$ cat config.mk
export PLATFORM = ihp-sg13g2
export DESIGN_NAME = multicycle_controller
export DESIGN_NICKNAME = d
export VERILOG_FILES = /design/src/rtl/multicycle_controller.sv
export SDC_FILE = /design/constraint.sdc
export NUM_CORES = 1
export LEC_CHECK = 0
export ABC_AREA = 1
export BUFFER_PORTS_ARGS = -buffer_cell sg13g2_buf_2
export CAP_MARGIN = 20
export CORE_AREA = 18 18 81 84
export CTS_CLUSTER_SIZE = 7
export DETAILED_ROUTE_END_ITERATION = 8
export DIE_AREA = 0 0 99 102
export GPL_TIMING_DRIVEN = 0
export PLACE_DENSITY_LB_ADDON = 0.05
export SETUP_SLACK_MARGIN = 0.4
export SYNTH_ARGS = -nofsm -noshare
export SYNTH_HDL_FRONTEND = slang
export SYNTH_SLANG_ARGS = --single-unit
$ cat constraint.sdc
create_clock -name clk -period 1 [get_ports clk]
set_clock_uncertainty 0.1 [all_clocks]
set_input_delay 0.2 -clock clk [delete_from_list [all_inputs] [get_ports clk]]
set_output_delay 0.2 -clock clk [all_outputs]
set_load 0.01 [all_outputs]
$ cat src/rtl/multicycle_controller.sv
// Main control FSM for the multi-cycle RV32I core: one datapath micro-step per clock,
// stalling on the memory ready handshake and trapping on unsupported opcodes.
module multicycle_controller (
    input  logic       clk,
    input  logic       rst,
    input  logic [6:0] opcode,
    input  logic [2:0] funct3,
    input  logic       zero,
    input  logic       mem_ready,
    output logic       mem_req,
    output logic       mem_we,
    output logic       adr_src,
    output logic       pc_we,
    output logic       ir_we,
    output logic       mdr_we,
    output logic       mdr_sext,
    output logic       mdr_zext,
    output logic       reg_we,
    output logic [1:0] alu_src_a,
    output logic [1:0] alu_src_b,
    output logic [1:0] alu_op,
    output logic [1:0] result_src,
    output logic       illegal,
    output logic [3:0] state
);

    typedef enum logic [3:0] {
        StFetch    = 4'd0,
        StDecode   = 4'd1,
        StMemAdr   = 4'd2,
        StMemRead  = 4'd3,
        StMemWb    = 4'd4,
        StMemWrite = 4'd5,
        StExecR    = 4'd6,
        StExecI    = 4'd7,
        StAluWb    = 4'd8,
        StBeq      = 4'd9,
        StJal      = 4'd10,
        StTrap     = 4'd11
    } state_e;

    localparam logic [6:0] OpLoad   = 7'b0000011;
    localparam logic [6:0] OpStore  = 7'b0100011;
    localparam logic [6:0] OpRType  = 7'b0110011;
    localparam logic [6:0] OpIType  = 7'b0010011;
    localparam logic [6:0] OpBranch = 7'b1100011;
    localparam logic [6:0] OpJal    = 7'b1101111;

    state_e state_q, state_d;

    always_ff @(posedge clk) begin
        if (!rst) begin
            state_q <= StFetch;
        end else begin
            state_q <= state_d;
        end
    end

    assign state = state_q;

    always_comb begin
        state_d    = state_q;
        mem_req    = 1'b0;
        mem_we     = 1'b0;
        adr_src    = 1'b0;
        pc_we      = 1'b0;
        ir_we      = 1'b0;
        mdr_we     = 1'b0;
        mdr_sext   = 1'b0;
        mdr_zext   = 1'b0;
        reg_we     = 1'b0;
        alu_src_a  = 2'b00;
        alu_src_b  = 2'b00;
        alu_op     = 2'b00;
        result_src = 2'b00;
        illegal    = 1'b0;

        case (state_q)
            StFetch: begin
                mem_req    = 1'b1;
                alu_src_b  = 2'b10;
                result_src = 2'b10;
                ir_we      = mem_ready;
                pc_we      = mem_ready;
                if (mem_ready) begin
                    state_d = StDecode;
                end
            end
            StDecode: begin
                // ALU precomputes OldPC + imm as the branch target
                alu_src_a = 2'b01;
                alu_src_b = 2'b01;
                case (opcode)
                    OpLoad, OpStore: state_d = StMemAdr;
                    OpRType:         state_d = StExecR;
                    OpIType:         state_d = StExecI;
                    OpBranch:        state_d = StBeq;
                    OpJal:           state_d = StJal;
                    default:         state_d = StTrap;
                endcase
            end
            StMemAdr: begin
                alu_src_a = 2'b10;
                alu_src_b = 2'b01;
                state_d   = (opcode == OpLoad) ? StMemRead : StMemWrite;
            end
            StMemRead: begin
                mem_req  = 1'b1;
                adr_src  = 1'b1;
                mdr_we   = mem_ready;
                mdr_sext = (funct3 == 3'b001);
                mdr_zext = (funct3 == 3'b101);
                if (mem_ready) begin
                    state_d = StMemWb;
                end
            end
            StMemWb: begin
                result_src = 2'b01;
                reg_we     = 1'b1;
                state_d    = StFetch;
            end
            StMemWrite: begin
                mem_req = 1'b1;
                mem_we  = 1'b1;
                adr_src = 1'b1;
                if (mem_ready) begin
                    state_d = StFetch;
                end
            end
            StExecR: begin
                alu_src_a = 2'b10;
                alu_op    = 2'b10;
                state_d   = StAluWb;
            end
            StExecI: begin
                alu_src_a = 2'b10;
                alu_src_b = 2'b01;
                alu_op    = 2'b10;
                state_d   = StAluWb;
            end
            StAluWb: begin
                reg_we  = 1'b1;
                state_d = StFetch;
            end
            StBeq: begin
                alu_src_a = 2'b10;
                alu_op    = 2'b01;
                pc_we     = zero;
                state_d   = StFetch;
            end
            StJal: begin
                alu_src_a = 2'b01;
                alu_src_b = 2'b10;
                pc_we     = 1'b1;
                state_d   = StAluWb;
            end
            default: begin
                // StTrap and the unused codes 12-15
                illegal = 1'b1;
                state_d = StTrap;
            end
        endcase

        // Reset abandons any access in flight: no enable may pulse while held
        if (!rst) begin
            mem_req = 1'b0;
            mem_we  = 1'b0;
            pc_we   = 1'b0;
            ir_we   = 1'b0;
            mdr_we  = 1'b0;
            reg_we  = 1'b0;
            illegal = 1'b0;
        end
    end

endmodule

Word-level counts from Yosys, hierarchy flattened

Index checks and enable logic that the tools add are counted.

Reductions and logical operators: 14
Equality and inequality tests: 21
Multiplexer cells: 27

Operators with widths:

| cell                                                                  | count |
|---|---|
| 4-bit one-hot mux with 7 select lines                                 | 1 |
| 4-bit one-hot mux with 5 select lines                                 | 1 |
| 4-bit by 3-bit equality test with 1-bit output, second input constant | 4 |
| 1-bit 2-to-1 mux                                                      | 16 |
| 2-bit one-hot mux with 2 select lines                                 | 4 |
| 7-bit by 6-bit equality test with 1-bit output, second input constant | 2 |
| 7-bit equality test, second input constant                            | 2 |
| 4-bit equality test, second input constant                            | 3 |
| 4-bit 2-to-1 mux                                                      | 3 |
| 2-bit OR reduction                                                    | 6 |
| 3-bit OR reduction                                                    | 4 |
| 11-bit OR reduction                                                   | 1 |
| 4-bit by 2-bit equality test with 1-bit output, second input constant | 2 |
| 7-bit by 2-bit equality test with 1-bit output, second input constant | 1 |
| 7-bit by 5-bit equality test with 1-bit output, second input constant | 1 |
| 2-bit != test, second input constant                                  | 3 |
| 4-bit by 1-bit equality test with 1-bit output, second input constant | 1 |
| 4-bit zero test                                                       | 1 |
| 4-bit OR reduction                                                    | 1 |
| 3-bit by 1-bit equality test with 1-bit output, second input constant | 1 |
| 3-bit equality test, second input constant                            | 1 |
| 3-bit 2-to-1 mux                                                      | 1 |
| 1-bit one-hot mux with 3 select lines                                 | 1 |
| 3-bit AND reduction                                                   | 1 |

Logic and storage cells: 63
Flip-flop bits (word level): 4
Output and inout port bits: 22

Logic depth before layout (Yosys ltp)

Gate-level depths: netlist (run 1).

Word-level depth: 4
Gate-level depth with buffers: 9

Least setup slack after synthesis (run 1)

No wires, ideal clock.

Path kind: reg2out
From: register state_q[1] (netlist: state[1])
To: output port mem_req
Arrival time: 0.719 ns
Required time: 0.700 ns
Cell stages (with the launch flop): 7
Buffers on the path: 1
Path slack: -0.019 ns
Cells stage by stage: dfrbpq_1 buf_16 nand2_2 inv_2 nand2_2 nand3_1 and2_1

Longest elaborated chain between the ends: 4
Elaborated cells on any way between the ends: 6
Those cells by class: 2 x eq/ne; 2 x mux; 2 x reduce/logical

RTL lines:

| what                                                                         | line | RTL |
|---|---|---|
| from (decl)                                                                  | 49   | `state_e state_q, state_d;` |
| from (signal assigned)                                                       | 53   | `state_q <= StFetch;` |
| from (signal assigned)                                                       | 55   | `state_q <= state_d;` |
| 4-bit by 3-bit equality test with 1-bit output, or another cell as far along | 78   | `case (state_q)` |
| 3-bit OR reduction (no line) (*)                                             | -    |  |
| 1-bit 2-to-1 mux (*)                                                         | 78   |  |
| 1-bit 2-to-1 mux (*)                                                         | 165  | `if (!rst) begin` |
| to (decl)                                                                    | 10   | `output logic mem_req,` |

Every way passes the cells marked *; elsewhere a longest branch is shown, timed or not.

Final worst setup path (run 1)

Ends and elaborated chain as after synthesis.

==> metrics, run 1 <==
Rel. slew slack=0.891; Num CTS Buffers=3; Final Cycle Share=1.26; Clk pwr share=0.047; post-synthesis mux area share=0; placed insts=146; H-tree lvl count=1; vias in the first global route=878; Syn Area/Cell=9.84 um2; post-synthesis xor/xnor area fraction=0; share of the synthesized area in the top cell type=0.186; DRT Wirelength=3.47 mm; drt drc=0; CTS tree=built; Clock Sinks=4; Metal3 WL=1.44 mm; root buffer cell=buf_2; DRT iter0 DRCs=39; total gr overflow=0; Clock Pin Slew Worst Setup and Hold Paths=30 ps; Mapped Area=1050 um2; unrepaired setup endpoints after global routing=yes; vias=844; total track usage=0.0481; internal power=1190 uW; initial antenna violation count=0; IO buf count=35; Final Instance Count excl. Fillers=185; final hold vios=0; global-route wire length before repair=5.42 mm; number of flip-flops in the largest register=4; Seq cells post-synth=4; Worst-Margin Slew=273 ps; Max VDD drop=7.90 mV; Die Wd=99 um; Setup WS post-layout=-255 ps; WL Metal4=89 um; cell taking the most area after synthesis=dfrbpq_1; post-placement cell area=1430 um2; cells after synthesis=107; synth warn=1; TAP cells=0; die height=102 um; share of post-route cells with drive strength above 1=0.514; Crit path arrival time=960 ps; largest family of logic cells by synthesized area=simple AND/OR/NAND/NOR gates; Switching Power=864 uW; final setup vio count=22; CP Max Fanout=6; Final HPWL DP=2.52 mm; post-route cell area=1930 um2; Simple-Gate Fraction of Synth Area=0.619; MaxCap Viol Count=0; Layout Area Growth over Synthesis=83.8%; max-fanout violation count=0; Logic pwr share=0.766; diode count=0; final hold slack=186 ps; Avg WL per Cell=18.7 um; Max Slew Vio Count=0; Initial Util=0.262; 1st-pass router iterations=4; Core ar.=4010 um2; post-synth cell types=19; fin crit period=1260 ps; switching power share of the total=0.420; Data required, critical path=700 ps; PwrDens=1060 nW/um2; Die ar.=10100 um2; largest net degree at the start of global routing=9; sequential share of power=0.187; nets@finish=201; I/O pins=36; Core Util, Final=0.482; Cell Rows=17; startpoint types=register; CTS Buffer Depth=2; DRT Metal2 WL=1.93 mm; area of the multi-input gates=789 um2; filler cell count in the final layout=277; hold buffers post-CTS=0; post-synthesis compound-gate area fraction=0.0379; routability cong.=0.532; Tightest Hold Check Type=in2reg; antenna-violating nets left=0; Worst-Skew Late Latency=140 ps; CP Capture Type=primary output; sequential area share after synthesis=0.186; status=finished, violations left; Max Clock Freq=797 MHz; largest cells by area after synthesis=dfrbpq_1 (19%), nand2_1 (18%), nor2_1 (11%); Pleak=0.139 uW; critical path class=reg2out; Reg area=203 um2; failing checks=setup timing; Vias/cell=4.56
-- metrics by stage --
| step | power [uW] | setup slack, ps | setup TNS [ps] |
|---|---|---|---|
| final | 2050 | -255 | -4040 |
| after global routing | 2220 | -325 | -5730 |
| after CTS | 1880 | -233 | -3630 |
| after detailed placement | 1450 | -313 | -3020 |
| after global placement | 1440 | -153 | -721 |
| after floorplan | 1060 | 16.0 | 0 |
-- cells in the mapped netlist --
cell and number:
a21o_1 1, a21oi_1 1, and2_1 3, buf_16 1
dfrbpq_1 4, inv_1 18, inv_2 2, nand2_1 26
nand2_2 6, nand2b_1 1, nand3_1 11, nand4_1 1
nor2_1 16, nor2_2 7, nor2b_1 2, nor3_1 2
nor4_1 2, o21ai_1 2, tiehi 1
-- metal layers --
| metal | track usage | share of wire | vias up |
|---|---|---|---|
| Metal4 | 0 | 0.026 | 0 |
| Metal1 | - | - | 478 |
| Metal3 | 0.0732 | 0.42 | 12 |
| Metal2 | 0.124 | 0.56 | 354 |
| Metal5 | 0 | 0 | - |
-- what timing repair did --
item                                    in CTS  in global routing
endpoints found under the setup margin      26                 26
setup buffers                               27                  9
pin swaps                                   10                 11
endpoints found under the hold margin        0                  0
gates resized for setup                     22                 16
-- cells by family (layout without fill, tap and decap cells) --
logic type / count (synthesis) / in the layout
flip-flops: 4 / 4
AND/OR/NAND/NOR: 77 / 77
other: 1 / 4
AO/OA/AOI/OAI: 4 / 4
buffers and inverters: 21 / 96
-- final cells by class --
cell class                      instances  area share
Multi-Input combinational cell         81       0.408
Timing Repair Buffer                   72       0.369
Clock buffer                            3      0.0141
Inverter                               20      0.0657
Sequential cell                         4       0.105
Buffer                                  1      0.0235
Tie cell                                4      0.0150
-- power groups by stage --
| stage | Sequential [uW] | Clock [uW] | Combinational (uW) |
|---|---|---|---|
| 2_1_floorplan | 388 | 0 | 673 |
| 3_3_place_gp | 385 | 0 | 1060 |
| 3_5_place_dp | 386 | 0 | 1060 |
| 4_1_cts | 387 | 100 | 1400 |
| 5_1_grt | 393 | 113 | 1720 |
| 6_report | 384 | 97.0 | 1570 |
-- final timing paths --
kind / start / to / slack (ps) / cells after the start
setup reg to reg: state[1] / state[2] / -220 / 12
hold reg to reg: state[2] / state[2] / 330 / 4
hold / removal: rst / state[0] / 190 / 3
setup / recovery: state[1] / mem_req / -260 / 8
-- worst max-delay path: stages (launching register included) --
cell      delay [ps]
dfrbpq_2         200
buf_16            80
buf_16            70
buf_1             70
nor2_2            80
nand2_2           80
nand3_1           70
and2_1            90
buf_2             80
-- layout by cell type, fill, tap and decap left out, drive strengths merged --
| cell | instances |
|---|---|
| inv | 20 |
| buf | 76 |
| nor2b | 2 |
| nor3 | 2 |
| o21ai | 2 |
| nor2 | 23 |
| nand2b | 1 |
| dfrbpq | 4 |
| nand3 | 11 |
| nor4 | 2 |
| a21oi | 1 |
| and2 | 3 |
| nand4 | 1 |
| a21o | 1 |
| tiehi | 4 |
| nand2 | 32 |
(Power assumes the default switching activity.)
==> run 2, diff against run 1 <==
==> constraint.sdc (replaced) <==
create_clock -name clk -period 1 [get_ports clk]
set_clock_uncertainty 0.1 [all_clocks]
set_input_delay 0.2 -clock clk [delete_from_list [all_inputs] [get_ports clk]]
set_output_delay 0.2 -clock clk [all_outputs]
set_load 0.02 [all_outputs]
==> metrics, run 2 (synthesis gave the netlist of run 1 again) <==
post-placement cell area=1450 um2; commonest non-fill, non-tap cell in the layout=buf_2; global-route wire length before repair=5.38 mm; share of post-route cells with drive strength above 1=0.508; max-fanout violation count=0; max incr delay on CP=200 ps; Data required, critical path=700 ps; Switching Power=1020 uW; total gr overflow=0; Num CTS Buffers=3; largest net degree at the start of global routing=9; number of flip-flops in the largest register=4; slowest CP cell=dfrbpq_2; Max VDD drop=16.9 mV; r2r endpoint=state[0]; TAP cells=0; post-route cell area=2090 um2; Die ar.=10100 um2; fin crit period=1250 ps; CTS Buffer Depth=2; Initial Util=0.262; Final HPWL DP=2.45 mm; H-tree lvl count=1; final setup vio count=22; Metal3 WL=1.47 mm; 1st-pass router iterations=4; vias=895; Die Wd=99 um; Worst R2R Start=state[1]; critical path class=reg2out; drt drc=0; MaxCap Viol Count=0; WL Metal4=124 um; status=finished, violations left; Worst Path Buf+Inv=3; Worst-Skew Late Latency=140 ps; Clk pwr share=0.039; Pleak=0.139 uW; unrepaired setup endpoints after global routing=yes; Logic pwr share=0.809; failing checks=setup timing; total power draw=2490 uW; CTS tree=built; Clock Pin Slew Worst Setup and Hold Paths=30 ps; Tightest Hold Check Type=in2reg; diode count=0; Max Clock Freq=802 MHz; routability cong.=0.520; cell family with most CP delay=buffers and inverters; Setup WS post-layout=-247 ps; Avg WL per Cell=18.9 um; Crit path top cell by count=buf_16; final hold vios=0; Max Slew Vio Count=0; nets@finish=205; Hold Path End=state[2]; Crit path arrival time=950 ps; initial antenna violation count=0; worst-path cell chain=buf_16 -> buf_16 -> nor2_2 -> nand2_2 -> o21ai_1 -> a21o_1 -> buf_2; Core ar.=4010 um2; Top Metal Used=Metal4; DRT Wirelength=3.56 mm; Worst-Margin Slew=273 ps; root buffer cell=buf_2; Layout Area Growth over Synthesis=98.8%; Vias/cell=4.74; Clock Sinks=4; total track usage=0.0487; switching power share of the total=0.411; internal power=1460 uW; PwrDens=1190 nW/um2; sequential share of power=0.152; most frequent cells in the layout=buf_2 (33), buf_1 (31), nand2_2 (17); Rel. slew slack=0.891; Cell Rows=17; Final Cycle Share=1.25; I/O pins=36; Min-Delay Path Depth=3; startpoint types=register; DRT iter0 DRCs=53; filler cell count in the final layout=246; cells on worst reg2reg path=12; IO buf count=35; reg2reg setup slack=-220 ps; CP Capture Type=primary output; DRT Metal2 WL=1.97 mm; Setup WS pre-CTS=-334 ps; CP Max Fanout=7; crit path from=state[1]; hold path startpoint=rst; antenna-violating nets left=0; vias in the first global route=893; die height=102 um
==> run 2: cell types whose count changed in the layout (fill, tap and decap cells not counted), sizes merged <==
cell,previous run,this run
buf,76,80
==> run 2: tightest hold or removal path: cells and delay by family <==
family / cells / cell delay [ps]
buf+inv: 1 / 100
simple gates: 2 / 80
==> run 2: per-stage QoR <==
stage | utilization | TNS [ps] | cells | hold slack (ps)
after floorplan | - | -71.9 | 110 | 190
after global placement | 0.361 | -783 | 145 | 309
after detailed placement | 0.362 | -3350 | 146 | 326
after CTS | 0.468 | -3990 | 175 | 179
after global routing | 0.522 | -5720 | 189 | 182
final | 0.522 | -4090 | 189 | 187
==> run 2: worst max path at each step <==
stage / cells past startpoint / to / slack (ps)
5_1_grt: 7 / pc_we / -330
3_5_place_dp: 7 / mem_req / -330
4_1_cts: 8 / mem_req / -260
3_3_place_gp: 7 / mem_req / -160
6_report: 7 / pc_we / -250
2_1_floorplan: 6 / mem_req / -40
==> run 2: final cells by class <==
type	count	area [um2]	share of cell area
multi-input combinational	81	791	0.378
tie	4	29.0	0.0139
buffer	1	45.4	0.0217
sequential	4	203	0.0971
inverter	20	123	0.0590
timing repair buffer	76	873	0.417
clock buffer	3	27.2	0.0130
==> run 2: power groups by stage <==
stage / combinational (uW) / sequential [uW] / clock, uW
after global placement: 1170 / 384 / 0
final: 2010 / 377 / 97.7
after CTS: 1690 / 380 / 102
after floorplan: 759 / 411 / 0
after detailed placement: 1180 / 386 / 0
after global routing: 2180 / 384 / 115
==> run 2: routing by layer <==
layer,vias to the layer above,GRT usage
Metal1,489,-
Metal2,382,0.124
Metal3,24,0.0754
Metal4,0,0
Metal5,-,0
==> run 2: timing repair <==
action                     CTS  global route
gates cloned                 0             0
setup endpoints to repair   26            26
resized for setup           22            21
pin swaps                   11            11
hold buffers                 0             0
setup buffers               26            14
==> run 3, diff against run 2 <==
CORE_AREA = 25 25 88 91   (was 18 18 81 84)
DIE_AREA = 0 0 113 116   (was 0 0 99 102)
==> metrics, run 3 (synthesis gave the netlist of run 1 again) <==
final hold slack=183 ps; Vias/cell=4.55; max-fanout violation count=0; post-placement cell area=1450 um2; Setup WS post-layout=-257 ps; CP Capture Type=primary output; CP Max Fanout=7; Clock Sinks=4; Die ar.=13100 um2; WL Metal4=52 um; Avg WL per Cell=20.8 um; I/O pins=36; Core ar.=4010 um2; number of flip-flops in the largest register=4; global-route wire length before repair=5.68 mm; commonest non-fill, non-tap cell in the layout=buf_2; failing checks=setup timing; antenna-violating nets left=0; share of post-route cells with drive strength above 1=0.535; largest net degree at the start of global routing=9; IO buf count=35; 1st-pass router iterations=4; drt drc=0; nets@finish=201; TAP cells=0; initial antenna violation count=0; Rel. slew slack=0.908; Metal3 WL=1.61 mm; routability cong.=0.502; startpoint types=register; Setup WS pre-CTS=-340 ps; Num CTS Buffers=3; final setup vio count=22; total gr overflow=0; Max Clock Freq=795 MHz; H-tree lvl count=1; root buffer cell=buf_2; Cell Rows=17; diode count=0; Worst-Skew Late Latency=140 ps; Crit path arrival time=960 ps; MaxCap Viol Count=0; post-route cell area=2070 um2; die height=116 um; critical path class=reg2out; Max VDD drop=8.22 mV; Clock Pin Slew Worst Setup and Hold Paths=30 ps; total track usage=0.0401; Pleak=0.137 uW; status=finished, violations left; CTS tree=built; DRT Wirelength=3.85 mm; Core Util, Final=0.517; vias=841; Final Cycle Share=1.26; final hold vios=0; most frequent cells in the layout=buf_2 (36), buf_1 (22), nand2_1 (18); unrepaired setup endpoints after global routing=yes; Tightest Hold Check Type=in2reg; fin crit period=1260 ps; vias in the first global route=871; Worst-Margin Slew=230 ps; Die Wd=113 um; Data required, critical path=700 ps; DRT iter0 DRCs=39; DRT Metal2 WL=2.19 mm; Max Slew Vio Count=0; PwrDens=1230 nW/um2; Initial Util=0.262; Final HPWL DP=2.72 mm; filler cell count in the final layout=268; CTS Buffer Depth=2; Layout Area Growth over Synthesis=97.1%
[run 3: metrics by stage]
stage | total power [uW] | instances | TNS [ps]
after detailed placement | 1580 | 146 | -3370
after global routing | 2730 | 185 | -5360
after floorplan | 1170 | 110 | -71.9
after CTS | 2350 | 180 | -3830
final | 2550 | 185 | -4010
after global placement | 1560 | 145 | -857
[run 3: final timing paths]
| path | from | endpoint | slack, ps | cells after the start |
|---|---|---|---|---|
| worst max-delay path | state[1] | pc_we | -260 | 7 |
| worst min-delay path | rst | state[2] | 180 | 3 |
| worst max register to register | state[1] | state[2] | -180 | 12 |
| worst min register to register | state[2] | state[2] | 370 | 4 |
[run 3: power by group]
group          internal [uW]  switching (uW)  total (uW)
logic                   1110             958        2070
clock network           58.5            43.9         102
registers                322            56.3         378
total                   1490            1060        2550
[run 3: metal layers]
metal   part of all wire  GRT usage  up-vias
Metal5                 0          0        -
Metal2              0.57      0.106      348
Metal1                 -          -      481
Metal4             0.014          0        0
Metal3              0.42     0.0588       12
[run 3: final cells by class]
type	count	area, um2	area share
buffer	1	45.4	0.0219
sequential	4	203	0.0980
tie	4	29.0	0.0140
timing repair buffer	72	864	0.416
multi-input combinational	81	773	0.373
clock buffer	3	27.2	0.0131
inverter	20	132	0.0639
[run 3: what timing repair did]
item,in CTS,in global routing
endpoints found under the setup margin,26,26
hold buffers,0,0
setup buffers,31,5
pin swaps,14,4
cloned,0,0
resized for setup,34,11
[run 3: worst max-delay path: stages, from the launching register on]
cell and delay, ps:
dfrbpq_2 200, buf_16 80, buf_16 70, nor2_2 80
nand2_2 70, o21ai_1 90, a21o_1 140, buf_8 80
